File: src/rtl/cdb_arbiter.sv
// Common data bus arbiter: per-source result FIFOs (ALU, D-cache) drained one per cycle, round-robin on ties.
// Define CDB_BYPASS_EN to let a result skip its empty FIFO and load the CDB register directly.
module cdb_arbiter #(
  parameter int FIFO_DEPTH = 4,
  parameter int TAG_W      = 6,   // ROB_DEPTH_BITS
  parameter int DATA_W     = 32   // DATA_WIDTH
) (
  input  logic              clk,
  input  logic              rst,
  input  logic              flush,
  input  logic              alu_valid,
  input  logic [TAG_W-1:0]  alu_tag,
  input  logic [DATA_W-1:0] alu_result,
  input  logic              dc_valid,
  input  logic [TAG_W-1:0]  dc_tag,
  input  logic [DATA_W-1:0] dc_data,
  output logic              alu_stall,
  output logic              dc_stall,
  output logic              cdb_valid,
  output logic [TAG_W-1:0]  cdb_tag,
  output logic [DATA_W-1:0] cdb_data,
  output logic              overflow
);

  localparam int PW = (FIFO_DEPTH > 1) ? $clog2(FIFO_DEPTH) : 1;
  localparam int CW = PW + 1;
  localparam int EW = TAG_W + DATA_W;

  typedef enum logic { SRC_ALU = 1'b0, SRC_DC = 1'b1 } src_e;

  // Index 0 is the ALU source, index 1 the D-cache source.
  logic [EW-1:0]     mem_q    [2][FIFO_DEPTH];
  logic [PW-1:0]     wr_q     [2];
  logic [PW-1:0]     wr_d     [2];
  logic [PW-1:0]     rd_q     [2];
  logic [PW-1:0]     rd_d     [2];
  logic [CW-1:0]     cnt_q    [2];
  logic [CW-1:0]     cnt_d    [2];
  logic [EW-1:0]     in_entry [2];

  logic              cdb_valid_q, cdb_valid_d;
  logic [TAG_W-1:0]  cdb_tag_q, cdb_tag_d;
  logic [DATA_W-1:0] cdb_data_q, cdb_data_d;
  logic              ovf_q, ovf_d;
  src_e              last_q, last_d;

  logic [1:0]        in_valid, empty, full, cand, grant, byp, deq, enq;
  logic              sel;
  logic [EW-1:0]     win_entry;

  assign in_valid    = {dc_valid, alu_valid};
  assign in_entry[0] = {alu_tag, alu_result};
  assign in_entry[1] = {dc_tag, dc_data};

  always_comb begin
    empty = '0;
    full  = '0;
    cand  = '0;
    for (int unsigned s = 0; s < 2; s++) begin
      empty[s] = (cnt_q[s] == '0);
      full[s]  = (cnt_q[s] == CW'(FIFO_DEPTH));
`ifdef CDB_BYPASS_EN
      cand[s]  = !empty[s] || in_valid[s];
`else
      cand[s]  = !empty[s];
`endif
    end
  end

  // A tie goes to the source that did not win the previous grant.
  always_comb begin
    grant = '0;
    if (!flush) begin
      if (cand[0] && cand[1]) begin
        if (last_q == SRC_ALU) grant[1] = 1'b1;
        else                   grant[0] = 1'b1;
      end else begin
        grant = cand;
      end
    end
  end

  always_comb begin
    byp = '0;
    deq = '0;
    enq = '0;
    for (int unsigned s = 0; s < 2; s++) begin
`ifdef CDB_BYPASS_EN
      byp[s] = grant[s] && empty[s];
`endif
      deq[s] = grant[s] && !empty[s];
      enq[s] = in_valid[s] && !flush && !full[s] && !byp[s];
    end
  end

  assign sel       = grant[1];
  assign win_entry = byp[sel] ? in_entry[sel] : mem_q[sel][rd_q[sel]];

  always_comb begin
    cdb_valid_d = 1'b0;
    cdb_tag_d   = cdb_tag_q;
    cdb_data_d  = cdb_data_q;
    ovf_d       = ovf_q;
    last_d      = last_q;
    for (int unsigned s = 0; s < 2; s++) begin
      wr_d[s]  = wr_q[s];
      rd_d[s]  = rd_q[s];
      cnt_d[s] = cnt_q[s];
      if (flush) begin
        wr_d[s]  = '0;
        rd_d[s]  = '0;
        cnt_d[s] = '0;
      end else begin
        if (enq[s]) wr_d[s] = wr_q[s] + PW'(1);
        if (deq[s]) rd_d[s] = rd_q[s] + PW'(1);
        cnt_d[s] = cnt_q[s] + CW'(enq[s]) - CW'(deq[s]);
        if (in_valid[s] && full[s]) ovf_d = 1'b1;
      end
    end
    if (|grant) begin
      cdb_valid_d = 1'b1;
      cdb_tag_d   = win_entry[EW-1:DATA_W];
      cdb_data_d  = win_entry[DATA_W-1:0];
      last_d      = src_e'(sel);
    end
  end

  always_ff @(posedge clk or posedge rst) begin
    if (rst) begin
      for (int unsigned s = 0; s < 2; s++) begin
        wr_q[s]  <= '0;
        rd_q[s]  <= '0;
        cnt_q[s] <= '0;
      end
      cdb_valid_q <= 1'b0;
      cdb_tag_q   <= '0;
      cdb_data_q  <= '0;
      ovf_q       <= 1'b0;
      last_q      <= SRC_ALU;
    end else begin
      for (int unsigned s = 0; s < 2; s++) begin
        wr_q[s]  <= wr_d[s];
        rd_q[s]  <= rd_d[s];
        cnt_q[s] <= cnt_d[s];
      end
      cdb_valid_q <= cdb_valid_d;
      cdb_tag_q   <= cdb_tag_d;
      cdb_data_q  <= cdb_data_d;
      ovf_q       <= ovf_d;
      last_q      <= last_d;
    end
  end

  always_ff @(posedge clk) begin
    for (int unsigned s = 0; s < 2; s++) begin
      if (enq[s]) mem_q[s][wr_q[s]] <= in_entry[s];
    end
  end

  // One slot stays free so a result already in flight when stall rises still fits.
  assign alu_stall = (cnt_q[0] >= CW'(FIFO_DEPTH - 1));
  assign dc_stall  = (cnt_q[1] >= CW'(FIFO_DEPTH - 1));
  assign cdb_valid = cdb_valid_q;
  assign cdb_tag   = cdb_tag_q;
  assign cdb_data  = cdb_data_q;
  assign overflow  = ovf_q;

endmodule

File: config.mk
export PLATFORM = asap7
export DESIGN_NAME = cdb_arbiter
export DESIGN_NICKNAME = d
export VERILOG_FILES = /design/src/rtl/cdb_arbiter.sv
export SDC_FILE = /design/constraint.sdc
export NUM_CORES = 1
export LEC_CHECK = 0
export BUFFER_PORTS_ARGS = -buffer_cell BUFx2_ASAP7_75t_R
export CAP_MARGIN = 30
export CORE_MARGIN = 1.2
export CORE_UTILIZATION = 61
export CORNER = WC
export DETAILED_ROUTE_END_ITERATION = 10
export GPL_TIMING_DRIVEN = 0
export HOLD_SLACK_MARGIN = 2.0
export PLACE_DENSITY_LB_ADDON = 0.1
export SETUP_SLACK_MARGIN = 20.0
export SYNTH_ARGS = -nofsm -noshare
export SYNTH_HDL_FRONTEND = slang
export SYNTH_SLANG_ARGS = --single-unit
File: constraint.sdc
# times in ps, capacitances in fF
create_clock -name clk -period 737 [get_ports clk]
set_input_delay 147.4 -clock clk [delete_from_list [all_inputs] [get_ports clk]]
set_output_delay 147.4 -clock clk [all_outputs]
set_load 1 [all_outputs]
==> metrics.cfg, run 1 <==
[timing]
final.setup.tns_ps = 0
tightest_slew_ps = 134.6
setup_viol = 0
hold_ws_ps = 25.38
slew_violations = 0
period_minus_slack_ps = 574.0
fin_crit_sh_pct = 77.88
rsz0062_at_grt = no
hold_violations = 0
clock_skew_ps = 12.99
relSlewSlack_pct = 57.94
fmaxAchievable_ghz = 1.742

[routing]
drtIter0Drc = 423
via_count = 17361
dr_wl_m3_mm = 2.881
viasPerCell = 7.866
drc = 0
dr.pass1.iters = 4
routedWlPerCell_um = 2.667
dr_wl_m4_um = 745
routed_wl_mm = 5.885
m2_length_mm = 2.057
drtAntennaViolNets = 0

[power_and_ir_drop]
power_mw = 2.265
internal_power_mw = 1.525
pwr-share-clk_pct = 16.1
p_sw_share_pct = 32.56
p_per_area_nw_per_um2 = 8507
p_sw_mw = 0.7375
max-vdd-ir-drop_v = 0.002391
share_comb_of_total_power_pct = 42.0
leakage_nw = 3097
seq_power_share_pct = 41.8

[die]
design.core.area_um2 = 384.2
chipWidth_um = 22.21
die_height_um = 22.21
start_util_pct = 62.30
die_area_um2 = 493.2
pin_count = 123
rows = 72

[setup_path]
cp_max_fo = 10
r2r-start = cnt_q[1]$_DFF_PP0_
startpoint_type = flop
worstSetupPathType = reg -> reg
reg2reg_depth = 8
end_kind = flop
worst-endpoint-arrival_ps = 694
rrSetupSlack_ps = 163
rr_endpoint = cnt_q[5]$_DFF_PP0_
crit_required_ps = 857

[clock_tree]
cts.path.max_buffers = 3
cts_buffers = 43
cts.sinks = 359
root_buffer = BUFx4
cts_resized = 0
ctsHtreeMaxLevel = 2
cts_tree = built
clkTransAtPathRegs_ps = 24
worstSkewPairLatency_ps = 150

[job]
drv_cap = 0

[hold_path]
holdPathStages = 2
min_from = flush
hold_path.class = in -> reg
min_to = overflow$_DFF_PP0_

[synth]
ys_seq_area_share_pct = 45.75
synthesis.instances = 1808
synth_cell_types = 34
ys_top_cells_by_area = DFFHQNx1 37%, AO21x1 12%, DFFASRHQNx1 8.7%
syn_area_per_cell_um2 = 0.1324
yosys_warnings = 1
synthesis.area_um2 = 239.4
synth_top_area_share_pct = 37.03
synth_top_area_cell = DFFHQNx1
synth_seq_cells = 359

[cells_and_area]
num-nets-final = 2114
drive_gt1_share_pct = 30.05
finish.utilization_pct = 69.30
syn_to_final_growth_pct = 11.24
diodes = 0

[global_routing]
grt-ovfl-total = 0
grt_pass1_wl_mm = 8.672
grt_pass1_vias = 15465
grt_usage_pct = 14.27
grt_start_max_net_pins = 28

[placement]
dp_hpwl_mm = 4.383
routabilityCongestion = 0.5820
port_buffers = 121

[status]
status = finished clean

## layer usage
layer  GRT usage [%]  share of wire, %  vias up
M2             33.45                35     9460
M7                 0                 0        -
M1                 -                 -     6382
M5             3.325               3.3        3
M6                 0              0.15        0
M3             29.76                49     1364
M4             2.857                13      152
## cell usage after synthesis
cell type	instances
AND2x2	48
AND3x1	11
AND3x4	2
AND4x1	38
AO211x2	1
AO21x1	333
AO21x2	15
AO221x1	38
AO31x2	1
AO32x1	2
AOI21x1	2
BUFx12f	6
BUFx2	91
BUFx3	35
BUFx4f	1
BUFx6f	6
DFFASRHQNx1	55
DFFHQNx1	304
FAx1	2
INVx1	167
INVx4	1
NAND2x1	156
NAND3x1	1
NAND3x2	5
NOR2x1	233
OA211x2	78
OA21x2	77
OA33x2	1
OAI21x1	44
OR2x2	41
OR3x1	3
TIEHIx1	1
XNOR2x2	5
XOR2x2	4
## power groups by stage
| stage | Clock [mW] | Combinational [mW] | Sequential [mW] |
|---|---|---|---|
| after global placement | 0 | 0.932 | 0.959 |
| after global routing | 0.380 | 0.991 | 0.959 |
| after CTS | 0.364 | 0.948 | 0.947 |
| final | 0.365 | 0.952 | 0.948 |
| after floorplan | 0 | 0.780 | 0.945 |
| after detailed placement | 0 | 0.942 | 0.961 |
## stage by stage
step                instance area [um^2]  setup slack, ps  cells
global route                       266.3            152.2   2207
detailed placement                 255.4            139.2   2129
CTS                                266.3            165.5   2207
global placement                   254.7            139.2   2127
finish                             266.3            163.0   2207
floorplan                          241.7            171.5   1862
## worst max-delay path by stage
stage / from / endpoint / slack [ps] / cells past startpoint
6_report: cnt_q[1]$_DFF_PP0_ / cnt_q[5]$_DFF_PP0_ / 163 / 8
5_1_grt: cnt_q[1]$_DFF_PP0_ / cnt_q[5]$_DFF_PP0_ / 152 / 8
4_1_cts: cnt_q[1]$_DFF_PP0_ / cnt_q[5]$_DFF_PP0_ / 166 / 8
3_5_place_dp: flush / cnt_q[2]$_DFF_PP0_ / 139 / 10
3_3_place_gp: flush / cnt_q[2]$_DFF_PP0_ / 139 / 10
2_1_floorplan: flush / cnt_q[2]$_DFF_PP0_ / 172 / 10
## kinds of logic after synthesis
kind of cell	Yosys count	share of synthesized area (%)
buffers and inverters	307	8.211
flip-flops	359	45.75
other	1	0.01827
adder cells (fa/ha/maj)	2	0.1706
AND/OR/NAND/NOR	538	20.45
XOR/XNOR	9	0.6030
AO/OA/AOI/OAI	592	24.80
## worst max-delay path: stages (launching register included)
cell	delay [ps]
DFFASRHQNx1	139
NAND3x2	82
AO211x2	77
XOR2x2	51
OR2x2	39
FAx1	36
XOR2x2	50
XNOR2x2	43
AND2x2	28
## layout make-up
cell class              count  area [um^2]
clock inverters             1      0.07290
clock buffers              76        10.70
fillers                  2079        118.0
flip-flops and latches    359        109.5
inverters                 168        7.421
well taps                 144        4.199
repair buffers            124        9.535
tie cells                  55        2.406
plain buffers             139        12.26
multi-input cells        1141        110.2
## flip-flops by register name, indices dropped and copies added, names as in the netlist
signal,cells
rd_q,4
wr_q,4
last_q,1
mem_q,304
cdb_data,32
cdb_tag,6
cnt_q,6
overflow,1
cdb_valid,1
## cells in the final DEF, fill, tap and decap left out, types with 3 or more instances in the layout
| cell | instances |
|---|---|
| INVx1 | 166 |
| BUFx8 | 40 |
| XNOR2x2 | 5 |
| DFFASRHQNx1 | 55 |
| BUFx6f | 6 |
| OR3x1 | 3 |
| OAI21x1 | 44 |
| AO221x1 | 38 |
| DFFHQNx1 | 304 |
| AND3x1 | 11 |
| OR2x2 | 41 |
| XOR2x2 | 4 |
| NAND2x1 | 156 |
| AO21x2 | 15 |
| AO21x1 | 333 |
| BUFx12f | 6 |
| BUFx4 | 7 |
| AND4x1 | 38 |
| BUFx3 | 35 |
| BUFx4f | 15 |
| NAND3x2 | 5 |
| BUFx2 | 226 |
| OA21x2 | 77 |
| NOR2x1 | 233 |
| OA211x2 | 78 |
| AND2x2 | 48 |
| TIEHIx1 | 55 |
## what timing repair did
item,CTS,global route
hold endpoints to repair,3,0
setup endpoints to repair,0,0
setup buffers,0,0
hold buffers,1,0
Power figures use the tool's default switching activity.
==> run 2, diff against run 1 <==
--- a/config.mk
+++ b/config.mk
@@ -8,7 +8,7 @@
 export BUFFER_PORTS_ARGS = -buffer_cell BUFx2_ASAP7_75t_R
 export CAP_MARGIN = 30
 export CORE_MARGIN = 1.2
-export CORE_UTILIZATION = 61
+export CORE_UTILIZATION = 55
 export CORNER = WC
 export DETAILED_ROUTE_END_ITERATION = 10
 export GPL_TIMING_DRIVEN = 0
==> constraint.sdc (replaced) <==
# times in ps, capacitances in fF
create_clock -name clk -period 480 [get_ports clk]
set_input_delay 96 -clock clk [delete_from_list [all_inputs] [get_ports clk]]
set_output_delay 96 -clock clk [all_outputs]
set_load 1 [all_outputs]
==> metrics.cfg, run 2 (synthesized netlist as in run 1, its figures left out) <==
[cells_and_area]
final_area_um2 = 293.7  ; was 266.3 um^2
syn_to_final_growth_pct = 22.68  ; was 11.24%
final_cell_mix = 333 x AO21x1, 321 x BUFx2, 304 x DFFHQNx1  ; was 333 x AO21x1, 304 x DFFHQNx1, 233 x NOR2x1
layout_commonest_cell = AO21x1  ; unchanged
fin_cells = 2392  ; was 2207
drive_gt1_share_pct = 37.77  ; was 30.05%
num-nets-final = 2289  ; was 2114
finish.utilization_pct = 68.83  ; was 69.30%
largest_reg_flops = 304  ; unchanged
fillers = 2161  ; was 2079
diodes = 0  ; unchanged

[timing]
final.setup.tns_ps = -1445  ; was 0 ps
period_minus_slack_ps = 525.9  ; was 574.0 ps
clock_skew_ps = 11.23  ; was 12.99 ps
tightest_slew_ps = 165.2  ; was 134.6 ps
slew_violations = 0  ; unchanged
fmaxAchievable_ghz = 1.902  ; was 1.742 GHz
hold_ws_ps = 11.61  ; was 25.38 ps
fin_crit_sh_pct = 109.6  ; was 77.88%
postLayoutSetupSlackWorst_ps = -45.86  ; was 163.0 ps
hold_violations = 0  ; unchanged
rsz0062_at_grt = yes  ; was no
relSlewSlack_pct = 48.38  ; was 57.94%
setup_viol = 99  ; was 0

[routing]
top_layer_used = M6  ; unchanged
routedWlPerCell_um = 2.728  ; was 2.667 um
viasPerCell = 7.621  ; was 7.866
routed_wl_mm = 6.525  ; was 5.885 mm
drtIter0Drc = 495  ; was 423
dr_wl_m4_um = 793  ; was 745 um
drc = 0  ; unchanged
drtAntennaViolNets = 0  ; unchanged
dr.pass1.iters = 4  ; unchanged
via_count = 18230  ; was 17361
m2_length_mm = 2.346  ; was 2.057 mm
dr_wl_m3_mm = 3.208  ; was 2.881 mm

[global_routing]
grt_pass1_vias = 15651  ; was 15465
grt_start_max_net_pins = 26  ; was 28
grt_pass1_wl_mm = 9.044  ; was 8.672 mm
grt-ovfl-total = 0  ; unchanged
grt_usage_pct = 13.51  ; was 14.27%

[die]
design.core.area_um2 = 426.6  ; was 384.2 um^2
die_area_um2 = 541.1  ; was 493.2 um^2
start_util_pct = 56.11  ; was 62.30%
rows = 76  ; was 72
die_height_um = 23.26  ; was 22.21 um
pin_count = 123  ; unchanged
chipWidth_um = 23.26  ; was 22.21 um

[clock_tree]
cts.path.max_buffers = 3  ; unchanged
cts_tree = built  ; unchanged
cts.sinks = 359  ; unchanged
clkTransAtPathRegs_ps = 23  ; was 24 ps
worstSkewPairLatency_ps = 152  ; was 150 ps
root_buffer = BUFx4  ; unchanged
ctsHtreeMaxLevel = 2  ; unchanged
cts_buffers = 45  ; was 43

[setup_path]
end_kind = flop  ; unchanged
cp_max_fo = 10  ; unchanged
reg2reg_depth = 10  ; was 8
startpoint_type = flop  ; unchanged
startpoint = cnt_q[4]$_DFF_PP0_  ; was cnt_q[1]$_DFF_PP0_
cpPeakStageDelay_ps = 91  ; was 139 ps
crit_top_cell = XOR2x2  ; unchanged
slowest_stage = DFFASRHQNx1  ; unchanged
worstSetupPathType = reg -> reg  ; unchanged
crit_required_ps = 600  ; was 857 ps
r2r-start = cnt_q[4]$_DFF_PP0_  ; was cnt_q[1]$_DFF_PP0_
worst-endpoint-arrival_ps = 646  ; was 694 ps
crit_chain = BUFx3, NAND2x1, OA211x2, BUFx6f, XOR2x2, OR2x2, FAx1, XOR2x2, XNOR2x2, AND2x2  ; was NAND3x2, AO211x2, XOR2x2, OR2x2, FAx1, XOR2x2, XNOR2x2, AND2x2

[power_and_ir_drop]
leakage_nw = 3781  ; was 3097 nW
max-vdd-ir-drop_v = 0.004988  ; was 0.002391 V
p_per_area_nw_per_um2 = 12320  ; was 8507 nW/um^2

[placement]
routabilityCongestion = 0.5940  ; was 0.5820
placed_area_um2 = 255.6  ; was 255.4 um^2
dp_hpwl_mm = 4.480  ; was 4.383 mm
dpl.cell_count = 2137  ; was 2129
port_buffers = 121  ; unchanged

[status]
status = finished with violations  ; was finished clean
failed_checks = setup timing

[hold_path]
hold_path.class = in -> reg  ; unchanged
min_from = alu_result[21]  ; was flush
holdPathStages = 3  ; was 2

[job]
drv_cap = 0  ; unchanged

==> run 2: cell count changes in the layout (fill, tap and decap cells not counted), moves of 5 or more <==
cell | previous run | this run
BUFx3 | 35 | 44
NAND2x2 | 0 | 45
AND2x4 | 0 | 25
BUFx12f | 6 | 39
BUFx6f | 6 | 38
AND2x2 | 48 | 23
BUFx8 | 40 | 45
BUFx2 | 226 | 321
NAND2x1 | 156 | 111
==> run 2: cell type report <==
cell class	count	area, um^2	share of cell area, %
plain buffers	139	16.39	5.581
clock buffers	81	11.88	4.046
inverters	168	7.421	2.527
multi-input cells	1142	114.9	39.13
flip-flops and latches	359	109.5	37.29
well taps	152	4.432	1.509
tie cells	55	2.406	0.8192
repair buffers	296	26.73	9.101
==> run 2: repair_timing <==
action | in CTS | in global routing
pin swaps | 2 | 23
hold buffers | 81 | 27
resized for setup | 48 | 225
endpoints found under the hold margin | 261 | 51
setup buffers | 14 | 34
cloned | 0 | 19
setup endpoints to repair | 159 | 195
==> run 2: critical path, delay by kind of cell, from the launching register on <==
kind	cells	cell delay (ps)
DFF	1	91
xor gates and xnor gates	3	141
buffers and inverters	2	82
adders and majority gates	1	39
AOI/OAI and AO/OA	1	49
and+or+nand+nor	3	89
==> run 2: path summary, 6_finish.rpt <==
| check | slack [ps] | to |
|---|---|---|
| min reg2reg | 95 | mem_q[1][113]$_DFFE_PP_ |
| max | -46 | cnt_q[5]$_DFF_PP0_ |
| min | 12 | mem_q[0][135]$_DFFE_PP_ |
| max in group asynchronous | 313 | cdb_data[28]$_DFFE_PP0P_ |
| min in group asynchronous | 36 | cdb_data[11]$_DFFE_PP0P_ |
| max reg2reg | -46 | cnt_q[5]$_DFF_PP0_ |
==> run 2: where the power goes <==
part / leakage, nW / internal (mW) / switching [mW]
Sequential: 1050 / 1.24 / 0.216
Combinational: 2520 / 0.840 / 0.707
Clock: 215 / 0.355 / 0.251
Total: 3780 / 2.44 / 1.17
==> run 2: metal layers <==
layer	up-vias	global-route usage (%)
M1	6734	-
M7	-	0
M3	1381	27.94
M5	5	2.749
M2	9953	32.41
M4	157	2.533
M6	0	0
==> run 2: through the flow <==
stage,worst slack (ps),total power [mW]
4_1_cts,-42.77,3.543
3_3_place_gp,-77.69,2.910
6_report,-45.86,3.617
5_1_grt,-53.44,3.718
3_5_place_dp,-85.26,2.926
2_1_floorplan,-58.45,2.647
==> run 3, diff against run 2 <==
--- a/config.mk
+++ b/config.mk
@@ -7,13 +7,14 @@
 export LEC_CHECK = 0
 export BUFFER_PORTS_ARGS = -buffer_cell BUFx2_ASAP7_75t_R
 export CAP_MARGIN = 30
+export CORE_ASPECT_RATIO = 0.6
 export CORE_MARGIN = 1.2
 export CORE_UTILIZATION = 55
 export CORNER = WC
 export DETAILED_ROUTE_END_ITERATION = 10
 export GPL_TIMING_DRIVEN = 0
 export HOLD_SLACK_MARGIN = 2.0
-export PLACE_DENSITY_LB_ADDON = 0.1
+export PLACE_DENSITY = 0.78
 export SETUP_SLACK_MARGIN = 20.0
 export SYNTH_ARGS = -nofsm -noshare
 export SYNTH_HDL_FRONTEND = slang
==> metrics.cfg, run 3 (synthesized netlist as in run 1, its figures left out) <==
[status]
status = finished with violations  ; unchanged
failed_checks = setup timing  ; unchanged

[timing]
slew_violations = 0  ; unchanged
fmaxAchievable_ghz = 1.940  ; was 1.902 GHz
period_minus_slack_ps = 515.5  ; was 525.9 ps
setup_viol = 22  ; was 99
clock_skew_ps = 13.18  ; was 11.23 ps
rsz0062_at_grt = yes  ; unchanged
fin_crit_sh_pct = 107.4  ; was 109.6%
relSlewSlack_pct = 60.77  ; was 48.38%
tightest_slew_ps = 125.5  ; was 165.2 ps
postLayoutSetupSlackWorst_ps = -35.51  ; was -45.86 ps
hold_violations = 0  ; unchanged

[global_routing]
grt-ovfl-total = 0  ; unchanged
grt_usage_pct = 12.87  ; was 13.51%
grt_pass1_wl_mm = 8.809  ; was 9.044 mm
grt_pass1_vias = 15366  ; was 15651
grt_start_max_net_pins = 26  ; unchanged

[setup_path]
rr_endpoint = cnt_q[5]$_DFF_PP0_  ; unchanged
crit_required_ps = 575  ; was 600 ps
startpoint_type = flop  ; unchanged
crit_top_cell = XOR2x2  ; unchanged
cp_max_fo = 7  ; was 10
worst-endpoint-arrival_ps = 610  ; was 646 ps
slowest_stage = DFFASRHQNx1  ; unchanged
crit_chain = NAND3x2, AO211x2, XOR2x2, OR2x2, FAx1, XOR2x2, XNOR2x2, AND2x2  ; was BUFx3, NAND2x1, OA211x2, BUFx6f, XOR2x2, OR2x2, FAx1, XOR2x2, XNOR2x2, AND2x2
end_kind = flop  ; unchanged
rrSetupSlack_ps = -36  ; was -46 ps
r2r-start = cnt_q[1]$_DFF_PP0_  ; was cnt_q[4]$_DFF_PP0_
reg2reg_depth = 8  ; was 10
worstSetupPathType = reg -> reg  ; unchanged
cpPeakStageDelay_ps = 118  ; was 91 ps

[cells_and_area]
diodes = 0  ; unchanged
num-nets-final = 2142  ; was 2289
syn_to_final_growth_pct = 13.43  ; was 22.68%
drive_gt1_share_pct = 31.05  ; was 37.77%
finish.utilization_pct = 63.51  ; was 68.83%
fillers = 2212  ; was 2161
layout_commonest_cell = AO21x1  ; unchanged
final_area_um2 = 271.5  ; was 293.7 um^2
largest_reg_flops = 304  ; unchanged
final_cell_mix = 333 x AO21x1, 304 x DFFHQNx1, 224 x BUFx2  ; was 333 x AO21x1, 321 x BUFx2, 304 x DFFHQNx1

[clock_tree]
cts.path.max_buffers = 3  ; unchanged
root_buffer = BUFx8  ; was BUFx4
cts_buffers = 19  ; was 45
ctsHtreeMaxLevel = 1  ; was 2
cts.sinks = 359  ; unchanged
worstSkewPairLatency_ps = 129  ; was 152 ps
cts_tree = built  ; unchanged
clkTransAtPathRegs_ps = 27  ; was 23 ps

[die]
pin_count = 123  ; unchanged
rows = 59  ; was 76
die_height_um = 18.56  ; was 23.26 um
design.core.area_um2 = 427.5  ; was 426.6 um^2
die_area_um2 = 544.4  ; was 541.1 um^2
start_util_pct = 55.99  ; was 56.11%
chipWidth_um = 29.33  ; was 23.26 um

[routing]
viasPerCell = 7.901  ; was 7.621
m2_length_mm = 2.273  ; was 2.346 mm
top_layer_used = M6  ; unchanged
via_count = 17533  ; was 18230
drc = 0  ; unchanged
dr_wl_m3_mm = 2.759  ; was 3.208 mm
routed_wl_mm = 6.089  ; was 6.525 mm
drtIter0Drc = 508  ; was 495
drtAntennaViolNets = 0  ; unchanged
routedWlPerCell_um = 2.744  ; was 2.728 um
dr_wl_m4_um = 921  ; was 793 um
dr.pass1.iters = 4  ; unchanged

[hold_path]
min_from = dc_data[3]  ; was alu_result[21]
holdPathStages = 2  ; was 3
min_to = mem_q[1][117]$_DFFE_PP_  ; was mem_q[0][135]$_DFFE_PP_
hold_path.class = in -> reg  ; unchanged

[placement]
placed_area_um2 = 255.5  ; was 255.6 um^2
routabilityCongestion = 0.5829  ; was 0.5940
dp_hpwl_mm = 4.576  ; was 4.480 mm
pre_cts_ws_ps = -95.83  ; was -85.26 ps
port_buffers = 121  ; unchanged

[power_and_ir_drop]
p_per_area_nw_per_um2 = 12660  ; was 12320 nW/um^2
max-vdd-ir-drop_v = 0.005380  ; was 0.004988 V
leakage_nw = 3313  ; was 3781 nW

[job]
drv_cap = 0  ; unchanged

run 3: cell count changes in the layout (fill, tap and decap cells not counted), sizes merged:
cell	change
NAND3	-1
INV	+4
BUF	-172
run 3: how the worst max path moves through the flow:
stage,start,end,slack [ps],depth (start not counted)
global placement,cnt_q[1]$_DFF_PP0_,cnt_q[2]$_DFF_PP0_,-87,8
finish,cnt_q[1]$_DFF_PP0_,cnt_q[5]$_DFF_PP0_,-36,8
detailed placement,cnt_q[1]$_DFF_PP0_,cnt_q[2]$_DFF_PP0_,-96,8
global route,cnt_q[1]$_DFF_PP0_,cnt_q[5]$_DFF_PP0_,-47,8
CTS,cnt_q[1]$_DFF_PP0_,cnt_q[5]$_DFF_PP0_,-45,8
floorplan,cnt_q[1]$_DFF_PP0_,cnt_q[5]$_DFF_PP0_,-58,8
run 3: area by class of cell:
type                       instances  area [um^2]  share of cell area [%]
multi-input combinational       1141        111.2                   40.95
sequential                       359        109.5                   40.33
buffer                           139        15.31                   5.638
timing repair buffer             176        14.43                   5.316
inverter                         168        7.436                   2.739
clock buffer                      29        6.678                   2.459
tap                              148        4.316                   1.590
tie                               55        2.406                  0.8860
clock inverter                     4       0.2624                 0.09666
run 3: where the power goes:
group / switching [mW] / internal [mW] / total [mW]
Clock: 0.232 / 0.224 / 0.456
Sequential: 0.215 / 1.24 / 1.46
Combinational: 0.689 / 0.831 / 1.52
Total: 1.14 / 2.30 / 3.44
run 3: timing repair:
item / CTS / global route
endpoints found under the setup margin: 151 / 237
gates cloned: 0 / 5
resized for setup: 48 / 94
endpoints found under the hold margin: 9 / 0
pin swaps: 3 / 10
hold buffers: 3 / 0
setup buffers: 14 / 31
run 3: per-layer routing:
layer	track usage, %	up-vias
M1	-	6417
M2	33.14	9547
M3	24.55	1448
M4	3.552	119
M5	1.759	2
M6	0	0
M7	0	-
run 3: worst max-delay path: cells and delay by family (launching register included):
kind	cells	cell delay (ps)
xor+xnor	3	137
simple gates	3	131
flops	1	118
compound gates	1	59
fa+ha+maj	1	36
run 3: stage by stage:
stage / std cells / hold slack (ps) / setup TNS [ps] / power (mW)
after CTS: 2183 / 5.237 / -88.01 / 3.372
after detailed placement: 2133 / 81.89 / -740.9 / 2.913
final: 2219 / 4.880 / -158.0 / 3.438
after floorplan: 1862 / 77.69 / -106.9 / 2.647
after global placement: 2131 / 80.91 / -463.5 / 2.888
after global routing: 2219 / 1.678 / -515.0 / 3.533
